==> src/rtl/pa_spsram_init_if.sv <==
// User SRAM bus (CEN/GWEN/WEN active-low) plus init-sequencer request/status for pa_spsram_init.
// master = requester side, slave = memory side.
interface pa_spsram_init_if #(
  parameter int ADDR_WIDTH = 6,
  parameter int DATA_WIDTH = 4,
  parameter int WE_WIDTH   = 4
);
  logic [ADDR_WIDTH-1:0] A;
  logic                  CEN;
  logic                  GWEN;
  logic [WE_WIDTH-1:0]   WEN;
  logic [DATA_WIDTH-1:0] D;
  logic [DATA_WIDTH-1:0] Q;
  logic                  init_req;
  logic                  init_busy;
  logic                  init_done;
  logic                  acc_err;

  modport master (
    output A, CEN, GWEN, WEN, D, init_req,
    input  Q, init_busy, init_done, acc_err
  );

  modport slave (
    input  A, CEN, GWEN, WEN, D, init_req,
    output Q, init_busy, init_done, acc_err
  );
endinterface

==> src/rtl/pa_spsram_init.sv <==
// Single-port SRAM with group write enables and a post-reset/on-request fill sequencer.
// Registered read (1 cycle, Q holds); accesses during the DEPTH-cycle sweep are dropped and flagged.
module pa_spsram_init #(
  parameter int                    ADDR_WIDTH = 6,
  parameter int                    DATA_WIDTH = 4,
  parameter int                    WE_WIDTH   = 4,
  parameter logic [DATA_WIDTH-1:0] INIT_VALUE = '0
) (
  input logic              clk,
  input logic              rst_b,
  pa_spsram_init_if.slave  bus
);
  localparam int DEPTH = 1 << ADDR_WIDTH;
  localparam int GW    = DATA_WIDTH / WE_WIDTH;

  localparam logic [0:0] ST_INIT  = 1'b0;
  localparam logic [0:0] ST_READY = 1'b1;

  logic [0:0]            state;
  logic [ADDR_WIDTH-1:0] cnt;
  logic [DATA_WIDTH-1:0] mem [DEPTH];
  logic                  busy;
  logic                  user_acc;

  assign busy          = (state == ST_INIT);
  assign user_acc      = ~bus.CEN;
  assign bus.init_busy = busy;

  always_ff @(posedge clk or negedge rst_b) begin
    if (!rst_b) begin
      state         <= ST_INIT;
      cnt           <= '0;
      bus.Q         <= '0;
      bus.init_done <= 1'b0;
      bus.acc_err   <= 1'b0;
    end else begin
      bus.init_done <= 1'b0;
      bus.acc_err   <= busy & user_acc;
      if (busy) begin
        // cnt wraps to 0 naturally after the last entry
        cnt <= cnt + 1'b1;
        if (&cnt) begin
          state         <= ST_READY;
          bus.init_done <= 1'b1;
        end
      end else begin
        if (user_acc && bus.GWEN)
          bus.Q <= mem[bus.A];
        if (bus.init_req) begin
          state <= ST_INIT;
          cnt   <= '0;
        end
      end
    end
  end

  // Array has no reset; sweep writes are suppressed while rst_b is held low.
  always_ff @(posedge clk) begin
    if (busy) begin
      if (rst_b)
        mem[cnt] <= INIT_VALUE;
    end else if (user_acc && !bus.GWEN) begin
      for (int i = 0; i < WE_WIDTH; i++) begin
        if (!bus.WEN[i])
          mem[bus.A][i*GW +: GW] <= bus.D[i*GW +: GW];
      end
    end
  end
endmodule

==> src/flat_wrapper.sv <==
// flat-port wrapper written by rule: the top's interface ports become plain ports
module pa_spsram_init_flat 
#(
  parameter int                    ADDR_WIDTH = 6,
  parameter int                    DATA_WIDTH = 4,
  parameter int                    WE_WIDTH   = 4,
  parameter logic [DATA_WIDTH-1:0] INIT_VALUE = '0
)
  (clk, rst_b, bus_A, bus_CEN, bus_GWEN, bus_WEN, bus_D, bus_init_req, bus_Q, bus_init_busy, bus_init_done, bus_acc_err);
  pa_spsram_init_if #(.ADDR_WIDTH(ADDR_WIDTH), .DATA_WIDTH(DATA_WIDTH), .WE_WIDTH(WE_WIDTH)) bus_i ();
  input logic clk;
  input logic rst_b;
  input wire logic [$bits(bus_i.A)-1:0] bus_A;
  input wire logic [$bits(bus_i.CEN)-1:0] bus_CEN;
  input wire logic [$bits(bus_i.GWEN)-1:0] bus_GWEN;
  input wire logic [$bits(bus_i.WEN)-1:0] bus_WEN;
  input wire logic [$bits(bus_i.D)-1:0] bus_D;
  input wire logic [$bits(bus_i.init_req)-1:0] bus_init_req;
  output wire logic [$bits(bus_i.Q)-1:0] bus_Q;
  output wire logic [$bits(bus_i.init_busy)-1:0] bus_init_busy;
  output wire logic [$bits(bus_i.init_done)-1:0] bus_init_done;
  output wire logic [$bits(bus_i.acc_err)-1:0] bus_acc_err;
  assign bus_i.A = bus_A;
  assign bus_i.CEN = bus_CEN;
  assign bus_i.GWEN = bus_GWEN;
  assign bus_i.WEN = bus_WEN;
  assign bus_i.D = bus_D;
  assign bus_i.init_req = bus_init_req;
  assign bus_Q = bus_i.Q;
  assign bus_init_busy = bus_i.init_busy;
  assign bus_init_done = bus_i.init_done;
  assign bus_acc_err = bus_i.acc_err;
  pa_spsram_init #(.ADDR_WIDTH(ADDR_WIDTH), .DATA_WIDTH(DATA_WIDTH), .WE_WIDTH(WE_WIDTH), .INIT_VALUE(INIT_VALUE)) u_core (.clk(clk), .rst_b(rst_b), .bus(bus_i));
endmodule
==> config.mk <==
export PLATFORM = ihp-sg13g2
export DESIGN_NAME = pa_spsram_init_flat
export DESIGN_NICKNAME = d
export VERILOG_FILES = /design/src/rtl/pa_spsram_init_if.sv /design/src/rtl/pa_spsram_init.sv /design/src/flat_wrapper.sv
export SDC_FILE = /design/constraint.sdc
export NUM_CORES = 1
export LEC_CHECK = 0
export ABC_AREA = 1
export BUFFER_PORTS_ARGS = -buffer_cell sg13g2_buf_2
export CAP_MARGIN = 20
export CORE_MARGIN = 35
export CORE_UTILIZATION = 60
export CTS_CLUSTER_SIZE = 7
export DETAILED_ROUTE_END_ITERATION = 16
export GPL_ROUTABILITY_DRIVEN = 1
export MAX_ROUTING_LAYER = Metal4
export PLACE_DENSITY = 0.81
export SYNTH_ARGS = -nofsm -noshare
export SYNTH_HDL_FRONTEND = slang
export SYNTH_SLANG_ARGS = --single-unit
export TNS_END_PERCENT = 30
==> constraint.sdc <==
create_clock -name clk -period 2.2 [get_ports clk]
set_clock_uncertainty 0.15 [all_clocks]
set_input_delay 0.44 -clock clk [delete_from_list [all_inputs] [get_ports clk]]
set_output_delay 0.44 -clock clk [all_outputs]
set_load 0.005 [all_outputs]
==> results of run 1 <==
## flip-flops by register name, indices dropped and copies added, names as in the netlist
register / cells
u_core.bus.acc_err: 1
u_core.state: 1
u_core.mem: 256
u_core.cnt: 6
u_core.bus.Q: 4
u_core.bus.init_done: 1
## critical path, delay by kind of cell, from the launching register on
kind,cells,cell delay (ns)
DFF,1,0.23
AOI/OAI and AO/OA,2,0.38
and+or+nand+nor,6,0.79
buffers and inverters,3,0.39
## repair_timing
item	CTS	global route
gates resized for setup	0	3
setup buffers	0	6
setup endpoints to repair	0	146
## cells in the final DEF, fill, tap and decap left out, types with 2 or more instances in the layout
cell | Yosys | final
sg13g2_nor2_2 | 76 | 76
sg13g2_buf_16 | 4 | 40
sg13g2_nand2_1 | 499 | 499
sg13g2_inv_2 | 2 | 2
sg13g2_buf_8 | 25 | 37
sg13g2_nand3_1 | 467 | 467
sg13g2_tiehi | 1 | 256
sg13g2_a21oi_1 | 41 | 41
sg13g2_buf_2 | 90 | 77
sg13g2_nand2b_1 | 17 | 17
sg13g2_nor2_1 | 16 | 16
sg13g2_o21ai_1 | 299 | 299
sg13g2_dfrbpq_1 | 269 | 268
sg13g2_nand2_2 | 83 | 83
sg13g2_buf_1 | 54 | 204
sg13g2_nor2b_1 | 7 | 7
sg13g2_a22oi_1 | 4 | 4
sg13g2_inv_1 | 188 | 188
sg13g2_inv_4 | 1 | 2
sg13g2_buf_4 | 22 | 30
## cells in the mapped netlist
master | n | share of area
sg13g2_nand2_1 | 499 | 0.12
sg13g2_nand3_1 | 467 | 0.14
sg13g2_o21ai_1 | 299 | 0.091
sg13g2_dfrbpq_1 | 269 | 0.44
sg13g2_inv_1 | 188 | 0.035
sg13g2_buf_2 | 90 | 0.028
sg13g2_nand2_2 | 83 | 0.030
sg13g2_nor2_2 | 76 | 0.028
sg13g2_buf_1 | 54 | 0.013
sg13g2_a21oi_1 | 41 | 0.013
sg13g2_buf_8 | 25 | 0.020
sg13g2_buf_4 | 22 | 0.011
sg13g2_nand2b_1 | 17 | 0.0052
sg13g2_nor2_1 | 16 | 0.0039
sg13g2_nor2b_1 | 7 | 0.0021
sg13g2_a22oi_1 | 4 | 0.0015
sg13g2_buf_16 | 4 | 0.0061
sg13g2_inv_2 | 2 | 0.00049
sg13g2_inv_16 | 1 | 0.0012
sg13g2_inv_4 | 1 | 0.00037
sg13g2_nand3b_1 | 1 | 0.00043
sg13g2_nor3_1 | 1 | 0.00031
sg13g2_nor3_2 | 1 | 0.00055
sg13g2_tiehi | 1 | 0.00024
## layer usage
| layer | global-route usage | share of wire | up-vias | routed length [µm] |
|---|---|---|---|---|
| Metal5 | - | 0 | - | 0 |
| Metal2 | 0.276 | 0.47 | 7590 | 35100 |
| Metal1 | - | - | 7903 | - |
| Metal3 | 0.172 | 0.43 | 1049 | 32100 |
| Metal4 | 0.0127 | 0.10 | 0 | 7610 |
## power by group through the flow
stage          Sequential, mW  Clock, mW  Combinational (mW)
2_1_floorplan            7.09          0                2.22
3_3_place_gp             7.14          0                3.10
3_5_place_dp             7.14          0                3.15
4_1_cts                  7.09       4.46                3.16
5_1_grt                  7.10       4.64                3.48
6_report                 7.09       4.49                3.29
## metrics by stage
| stage | cell area [µm²] | util | power, mW |
|---|---|---|---|
| after floorplan | 31500 | - | 9.30 |
| after global placement | 32400 | 0.665 | 10.2 |
| after detailed placement | 32400 | 0.665 | 10.3 |
| after CTS | 34500 | 0.707 | 14.7 |
| after global routing | 34500 | 0.709 | 15.2 |
| final | 34500 | 0.709 | 14.9 |
## logic make-up after synthesis
logic type / Yosys count / synth area share
and+or+nand+nor: 1168 / 0.336
other: 1 / 0.000245
buffers and inverters: 387 / 0.114
DFF: 269 / 0.444
AOI/OAI and AO/OA: 344 / 0.105
## worst paths after layout
kind                                   start              endpoint  slack [ns]  depth (start not counted)
min                                  bus_CEN    u_core.bus.acc_err        0.11                          2
max reg2reg                     u_core.state     u_core.mem[42][2]        0.13                         11
min reg2reg                u_core.mem[30][2]     u_core.mem[30][2]        0.14                          2
max                             u_core.state     u_core.mem[42][2]        0.13                         11
min in group asynchronous              rst_b  u_core.bus.init_done        0.39                          2
max in group asynchronous              rst_b         u_core.cnt[0]        1.22                          3
## cell type report
class	instances	area, µm²	area share
flip-flops and latches	269	13200	0.382
multi-input cells	1512	13100	0.379
repair buffers	339	3270	0.0949
clock buffers	49	2030	0.0587
tie cells	256	1860	0.0538
inverters	192	1080	0.0314
clock inverters	1	10.9	0.000315
==> parameters.txt, run 1 <==
Parameter                              Value

Floorplan
  Die extent in x    about 290 µm
  Initial Util    0.609
  TAP cells    0
  Vert. Die Dim    around 300 µm
  Core Rows    58
  I/O pin count    26
  Placeable core region    48,700 µm²
  Die Footprint    approximately 85,000 µm²

STA
  Post-route minimum period    2.07 ns
  Relative slew slack    0.800
  Setup total negative slack    0 ns
  Highest achievable clock rate    just under 500 MHz
  Crit path setup slack, layout    around 0.13 ns
  Final max-slew violation count    0
  Post-route worst hold slack    0.114 ns
  Final setup vio count    0
  Ratio of final minimum period to clock period    0.942
  Number of max-fanout violations in the final report    0
  Hold Violations, Final    0
  Worst Max-Slew Pin Slew    0.503 ns

Layout
  Diodes inserted    0
  Layout cell share with drive strength beyond 1    0.134
  Number of cells in the finished layout apart from fillers    ~2,600
  Filler Cells Inserted    between 2,000 and 2,500
  Layout net count    between 2,000 and 3,000
  Area growth, synth to finish    16.4%

Place
  Instance count after placement with tap cells included    about 2,600
  Placer Congestion    0.648
  Number of port buffers    25
  Worst slack at placement    -0.0570 ns
  Final HPWL from detailed placement    between 50,000 and 60,000 µm

Synthesis
  Synthesized netlist cell count    approximately 2,200
  Share of the yosys chip area belonging to registers    0.444
  Post-Synthesis Cell Area    between 20,000 and 30,000 µm²
  Number of library cell types mapped by synthesis    24
  Post-synthesis average cell area    approximately 14 µm²
  #FFs+latches synth    roughly 270
  Warning count from the yosys run    1

Critical path
  Startpoint type of the worst setup path    register
  Slowest-stage cell, CP    sg13g2_o21ai_1
  CP peak stage delay    approximately 0.32 ns
  Critical path fanouts, max    8
  List of cells traversed by the critical path    inv_16 > nor3_2 > o21ai_1 > nand2_2 > buf_2 > o21ai_1 > nand3_1 > buf_4 > nor2_2 > nand3_1 > nand2_1
  Data arrival, critical path    around 2.1 ns
  Kind of capture point of the worst setup path    register
  Category of the most critical setup path    register to register
  Required @ worst endpoint    2.24 ns

Global routing
  Vias in the first global route    ~16,000
  Overall routing resource usage    0.155
  Wire length of the first global-routing pass    about 110,000 µm
  Antenna violations before repair    0
  Maximum number of pins on one net before global-route repair    9
  Total global routing overflow    0

Drt
  First-pass iteration count of the detailed router    5
  Violation count after the first detailed-route iteration    1,187
  Routed WL per cell    about 29 µm
  Routed via count    16,500
  Wire length after detailed routing    between 70,000 and 80,000 µm
  ANT nets after route    0
  Number of vias per cell after detailed routing    around 6.3
  Remaining design rule violation count    0

Clock tree
  TritonCTS buffer count    48
  Clk Latency, worst-skew pair    ~0.32 ns
  CTS tree    built
  TritonCTS sink count    269
  Max Buffers Root-to-Sink    3
  Root Buffer Master    sg13g2_buf_8
  Clock slew at reported path FFs    approximately 0.020 ns
  Hold Buf Count CTS    0
  Clock H-tree levels    3

Pwr
  Leak pwr    1090 nW
  Clock group share of total power    0.302
  Sequential share of power    0.477
  Net switching power figure    3.96 mW
  Peak supply drop    ~15 mV
  Power density relative to cell area    roughly 430 nW/µm²
  Gate power share    0.221
  Switching Fraction    0.266
  P_int    about 11 mW

Outcome
  Outcome    finished clean

Hold path
  Worst hold-check path type    primary input to register

Flow run
  Number of maximum-capacitance constraint violations    0
No activity file was read; power rests on OpenSTA's default activity.
==> run 2, diff against run 1 <==
--- a/config.mk
+++ b/config.mk
@@ -5,7 +5,6 @@
 export SDC_FILE = /design/constraint.sdc
 export NUM_CORES = 1
 export LEC_CHECK = 0
-export ABC_AREA = 1
 export BUFFER_PORTS_ARGS = -buffer_cell sg13g2_buf_2
 export CAP_MARGIN = 20
 export CORE_MARGIN = 35
@@ -14,7 +13,7 @@
 export DETAILED_ROUTE_END_ITERATION = 16
 export GPL_ROUTABILITY_DRIVEN = 1
 export MAX_ROUTING_LAYER = Metal4
-export PLACE_DENSITY = 0.81
+export PLACE_DENSITY = 0.82
 export SYNTH_ARGS = -nofsm -noshare
 export SYNTH_HDL_FRONTEND = slang
 export SYNTH_SLANG_ARGS = --single-unit
==> run 2 against run 1 <==
  * Utilization increased by 0.64 points
  * Synthesized cell count shrank 42%
  * Register-to-register slack gained 0.14 ns
  * Die area down 7.9%
  * First-iteration DRC count down 55%
==> parameters.txt, run 2 <==
Parameter                              Value

Layout
  Layout net count    between 1,500 and 2,000
  Diodes inserted    0
  Layout cell share with drive strength beyond 1    0.0929
  Number of cells in the finished layout apart from fillers    1,647
  Highest-count cells in the layout ignoring fill and taps    sg13g2_mux2_1, sg13g2_dfrbpq_1, sg13g2_tiehi
  Number of flip-flops in the largest register    around 260
  Register name with the most flops    u_core.mem
  Area growth, synth to finish    15.4%
  Leading cell type in the layout, fill and taps excluded    sg13g2_mux2_1
  Layout Utilization    0.715
  Post-route cell area    between 30,000 and 40,000 µm²
  Largest registers    u_core.mem x256, u_core.cnt x6, u_core.bus.Q x4

Global routing
  Total global routing overflow    0
  Overall routing resource usage    0.118
  Antenna violations before repair    0
  Wire length of the first global-routing pass    77,800 µm
  Vias in the first global route    roughly 11,000
  Maximum number of pins on one net before global-route repair    9

Place
  Cell area after placement    28,600 µm²
  Final HPWL from detailed placement    approximately 40,000 µm
  Placer Congestion    0.616
  Number of port buffers    25
  Instance count after placement with tap cells included    between 1,500 and 2,000

Critical path
  R2r startpoint    u_core.state
  Family of cells with the greatest summed delay on the critical path    simple AND/OR/NAND/NOR gates
  Startpoint type of the worst setup path    register
  R2R depth    9
  Kind of capture point of the worst setup path    register
  Data arrival, critical path    between 1.5 and 2 ns
  Required @ worst endpoint    2.23 ns
  Category of the most critical setup path    register to register
  Critical path fanouts, max    8
  CP peak stage delay    ~0.27 ns
  Register-to-register setup slack    ~0.27 ns
  List of cells traversed by the critical path    inv_8 > nor4_2 > buf_8 > buf_1 > mux2_1 > buf_2 > nor2_1 > nand2_1 > mux2_1
  Slowest-stage cell, CP    sg13g2_dfrbpq_1
  Number of buffer and inverter instances along the worst setup path    4
  Endpoint of the worst register-to-register path    u_core.mem[1][2]
  Cell repeated most along the worst path    sg13g2_mux2_1

Drt
  Remaining design rule violation count    0
  Routed via count    between 10,000 and 15,000
  Violation count after the first detailed-route iteration    532
  First-pass iteration count of the detailed router    4
  ANT nets after route    0
  Wire length after detailed routing    between 50,000 and 60,000 µm
  Routed WL per cell    just over 30 µm
  Number of vias per cell after detailed routing    6.13

Synthesis
  Main area contributors after synthesis    sg13g2_dfrbpq_1, sg13g2_mux2_1, sg13g2_mux4_1
  Share of the yosys chip area belonging to registers    0.496
  #FFs+latches synth    between 200 and 300
  Prevailing post-synth register cell    sg13g2_dfrbpq_1
  Most numerous cell in the Yosys netlist    sg13g2_mux2_1
  Post-synthesis average cell area    21.1 µm²
  Synthesized netlist cell count    1,261
  Warning count from the yosys run    1
  Top cell type by total area after synthesis    sg13g2_dfrbpq_1
  Post-Synthesis Cell Area    26,600 µm²
  Top-area cell type share of the netlist area    0.496
  Number of library cell types mapped by synthesis    35
  Most instantiated cells after synthesis    sg13g2_mux2_1, sg13g2_dfrbpq_1, sg13g2_nor2_1

Floorplan
  Core Rows    54
  Placeable core region    42,900 µm²
  I/O pin count    26
  Vert. Die Dim    between 200 and 300 µm
  TAP cells    0
  Die extent in x    ~280 µm
  Die Footprint    78,700 µm²
  Initial Util    0.620

Hold path
  Start point of the worst min-delay path    bus_CEN
  End point of the worst hold path    u_core.bus.acc_err
  Worst hold-check path type    primary input to register
  Number of instances on the worst hold path    2

Pwr
  Power density relative to cell area    roughly 430 nW/µm²
  Leak pwr    a little under 1000 nW
  Peak supply drop    6.66 mV

Clock tree
  TritonCTS sink count    269
  Root Buffer Master    sg13g2_buf_8
  Clock H-tree levels    3
  CTS tree    built
  Resized cells post-CTS    0
  Max Buffers Root-to-Sink    3
  Clk Latency, worst-skew pair    around 0.31 ns
  Hold Buf Count CTS    0
  Clock slew at reported path FFs    approximately 0.02 ns
  Post-CTS setup-driven buffer insertion count    0
  TritonCTS buffer count    48

STA
  Relative slew slack    0.854
  Unrepaired setup endpoints after global routing    no
  Post-route worst hold slack    between 0.15 and 0.2 ns
  Final max-slew violation count    0
  Post-route minimum period    ~1.9 ns
  Ratio of final minimum period to clock period    0.877
  Hold Violations, Final    0
  Highest achievable clock rate    518 MHz
  Final setup vio count    0
  Number of max-fanout violations in the final report    0
  Setup total negative slack    0 ns
  Worst Max-Slew Pin Slew    about 0.37 ns

Flow run
  Number of maximum-capacitance constraint violations    0

Outcome
  Outcome    finished clean
==> run 2: changes by cell type after synthesis, sizes merged, moves of 85 or more <==
cell   delta
nand2   -448
mux2    +305
nor2     +99
nand3   -453
o21ai   -270
inv     -183
buf      -85
==> run 2: layer usage <==
metal | global-route usage | share of wire | routed length (µm) | vias to the layer above
Metal1 | - | - | - | 5150
Metal2 | 0.210 | 0.53 | 27000 | 4681
Metal3 | 0.138 | 0.45 | 22800 | 260
Metal4 | 0.000219 | 0.029 | 1470 | 0
Metal5 | - | 0 | 0 | -
==> run 2: kinds of logic after synthesis <==
logic type,after synthesis,synth area share
xor+xnor,1,0.000546
other cells,1,0.000273
flops,269,0.496
mux,358,0.284
buf+inv,119,0.0575
simple gates,453,0.138
compound gates,60,0.0240
==> run 2: power breakdown <==
part	switching (mW)	internal [mW]
combinational	1.20	0.718
sequential	0.0763	6.78
clock	1.47	2.93
total	2.76	10.4
==> run 2: worst max-delay path by stage <==
| stage | startpoint | endpoint | depth (start not counted) |
|---|---|---|---|
| detailed placement | bus_WEN[2] | u_core.mem[18][2] | 9 |
| finish | u_core.state | u_core.mem[1][2] | 9 |
| global placement | bus_WEN[2] | u_core.mem[7][1] | 9 |
| global route | u_core.state | u_core.mem[18][2] | 8 |
| floorplan | bus_GWEN | u_core.mem[60][3] | 8 |
| CTS | u_core.state | u_core.mem[1][2] | 9 |
==> run 2: layout make-up <==
type / instances / area (µm²)
fill: 1805 / 12200
multi-input combinational: 872 / 11900
clock inverter: 1 / 10.9
tie: 256 / 1860
sequential: 269 / 13200
clock buffer: 49 / 2030
timing repair buffer: 191 / 1670
inverter: 9 / 61.7
==> run 2: stage by stage <==
step	power, mW	setup slack (ns)
4_1_cts	13.2	0.307
3_5_place_dp	8.78	0.0727
5_1_grt	13.5	0.176
6_report	13.2	0.270
2_1_floorplan	8.26	0.341
3_3_place_gp	8.75	0.109
==> run 3, diff against run 2 <==
--- a/config.mk
+++ b/config.mk
@@ -13,7 +13,8 @@
 export DETAILED_ROUTE_END_ITERATION = 16
 export GPL_ROUTABILITY_DRIVEN = 1
 export MAX_ROUTING_LAYER = Metal4
-export PLACE_DENSITY = 0.82
+export PLACE_DENSITY_LB_ADDON = 0.25
+export REMOVE_ABC_BUFFERS = 1
 export SYNTH_ARGS = -nofsm -noshare
 export SYNTH_HDL_FRONTEND = slang
 export SYNTH_SLANG_ARGS = --single-unit
==> run 3 against run 2 <==
  * Die area did not move
  * Combinational power fell by 3%
  * Sequential power about the same
  * Non-clock buffer count rose by 1
  * Fmax decreased by 8.2%
  * Hold slack got worse by 0.0087 ns
  * Critical path depth is 1 higher
  * Clock-buffer cell count unchanged
  * Global-route usage is 0.36 points higher
  * Clock power about the same
  * Wire length grew 2.5%
  * Cell area up 0.15%
  * Critical path type is now primary input to register
  * Critical endpoint is now u_core.mem[45][3]
==> parameters.txt, run 3 (same netlist as run 2, synthesis figures left out) <==
Parameter                              Value

Outcome
  Outcome    finished clean

STA
  Ratio of final minimum period to clock period    0.956
  Unrepaired setup endpoints after global routing    no
  Post-route minimum period    ~2.1 ns
  Hold Violations, Final    0
  Number of max-fanout violations in the final report    0
  Final setup vio count    0
  Relative slew slack    0.821
  Worst Max-Slew Pin Slew    around 0.45 ns
  Highest achievable clock rate    approximately 480 MHz
  Setup total negative slack    0 ns
  Final max-slew violation count    0

Critical path
  Category of the most critical setup path    primary input to register
  Endpoint of the worst register-to-register path    u_core.mem[45][3]
  R2r startpoint    u_core.state
  Startpoint type of the worst setup path    primary input
  Register-to-register setup slack    roughly 0.16 ns
  Kind of capture point of the worst setup path    register
  Required @ worst endpoint    between 2 and 2.5 ns
  Data arrival, critical path    around 2.2 ns
  Critical path fanouts, max    8
  R2R depth    9

Layout
  Leading cell type in the layout, fill and taps excluded    sg13g2_mux2_1
  Area growth, synth to finish    15.6%
  Highest-count cells in the layout ignoring fill and taps    sg13g2_mux2_1, sg13g2_dfrbpq_1, sg13g2_tiehi
  Layout net count    between 1,500 and 2,000
  Register name with the most flops    u_core.mem
  Diodes inserted    0
  Number of cells in the finished layout apart from fillers    around 1,600
  Largest registers    u_core.mem x256, u_core.cnt x6, u_core.bus.Q x4
  Layout cell share with drive strength beyond 1    0.0947
  Layout Utilization    0.716
  Number of flip-flops in the largest register    between 200 and 300

Hold path
  Worst hold-check path type    primary input to register
  End point of the worst hold path    u_core.bus.acc_err
  Number of instances on the worst hold path    2
  Start point of the worst min-delay path    bus_CEN

Drt
  Violation count after the first detailed-route iteration    between 500 and 600
  Metal4 routed wirelength    1780 µm
  ANT nets after route    0
  First-pass iteration count of the detailed router    5
  Top routing layer in use    Metal4
  Routed WL per cell    31.8 µm
  Routed length on Metal3    approximately 24,000 µm
  Metal2 WL    about 27,000 µm
  Wire length after detailed routing    around 52,000 µm
  Remaining design rule violation count    0
  Routed via count    just over 10,000
  Number of vias per cell after detailed routing    about 6.1

Clock tree
  Clock slew at reported path FFs    around 0.030 ns
  Post-CTS setup-driven buffer insertion count    0
  CTS tree    built
  Hold Buf Count CTS    0
  TritonCTS buffer count    48
  Clk Latency, worst-skew pair    between 0.3 and 0.4 ns
  Clock H-tree levels    3
  Resized cells post-CTS    0
  Root Buffer Master    sg13g2_buf_8
  TritonCTS sink count    roughly 270
  Max Buffers Root-to-Sink    3

Floorplan
  Core Rows    54
  I/O pin count    26
  Vert. Die Dim    approximately 280 µm
  Die extent in x    roughly 280 µm
  TAP cells    0
  Die Footprint    a little under 80,000 µm²
  Placeable core region    roughly 43,000 µm²
  Initial Util    0.620

Place
  Final HPWL from detailed placement    ~40,000 µm
  Instance count after placement with tap cells included    1,594
  Placer Congestion    a little under 0.6
  Number of port buffers    25

Global routing
  Wire length of the first global-routing pass    approximately 79,000 µm
  Total global routing overflow    0
  Antenna violations before repair    0
  Vias in the first global route    roughly 10,000
  Maximum number of pins on one net before global-route repair    9
  Overall routing resource usage    0.121

Flow run
  Number of maximum-capacitance constraint violations    0

Pwr
  Power density relative to cell area    between 400 and 500 nW/µm²
  Peak supply drop    a little over 9 mV
  Leak pwr    965 nW
-- run 3: final cells by class --
type	count	area, µm²
Clock inverter	1	10.9
Clock buffer	49	2030
Tie cell	256	1860
Timing Repair Buffer	192	1720
Multi-Input combinational cell	872	11900
Sequential cell	269	13200
Fill cell	1805	12200
Inverter	9	61.7
-- run 3: stage by stage --
stage	area [µm²]	total power, mW	worst slack, ns	hold slack, ns
floorplan	27000	7.87	-0.540	0.138
global placement	28700	8.69	-0.0506	0.158
detailed placement	28700	8.71	-0.170	0.159
CTS	30700	13.1	0.0785	0.130
global route	30700	13.5	0.0670	0.126
finish	30700	13.1	0.0969	0.145
-- run 3: how the worst max path moves through the flow --
stage,from,to,slack [ns],cells past startpoint
detailed placement,bus_WEN[2],u_core.mem[31][2],-0.17,12
global route,bus_WEN[2],u_core.mem[31][2],0.07,12
finish,bus_WEN[2],u_core.mem[45][3],0.1,10
CTS,u_core.state,u_core.mem[31][2],0.08,11
global placement,bus_WEN[2],u_core.mem[24][0],-0.05,8
floorplan,bus_WEN[3],u_core.mem[32][0],-0.54,5
-- run 3: critical path: stages --
cell            delay, ns
sg13g2_buf_2         0.09
sg13g2_and4_1        0.11
sg13g2_nor4_2        0.23
sg13g2_buf_1         0.14
sg13g2_buf_1         0.20
sg13g2_nor2b_1       0.07
sg13g2_a21oi_1       0.36
sg13g2_buf_1         0.27
sg13g2_nor2_1        0.09
sg13g2_mux2_1        0.14
-- run 3: report_power, final --
part	internal [mW]	total, mW	switching (mW)
Sequential	6.77	6.85	0.0727
Clock	2.93	4.43	1.50
Combinational	0.662	1.86	1.20
-- run 3: per-layer routing --
metal   global-route usage  vias up
Metal2               0.211     4625
Metal4             0.00290        0
Metal5                   -        -
Metal1                   -     5164
Metal3               0.145      269
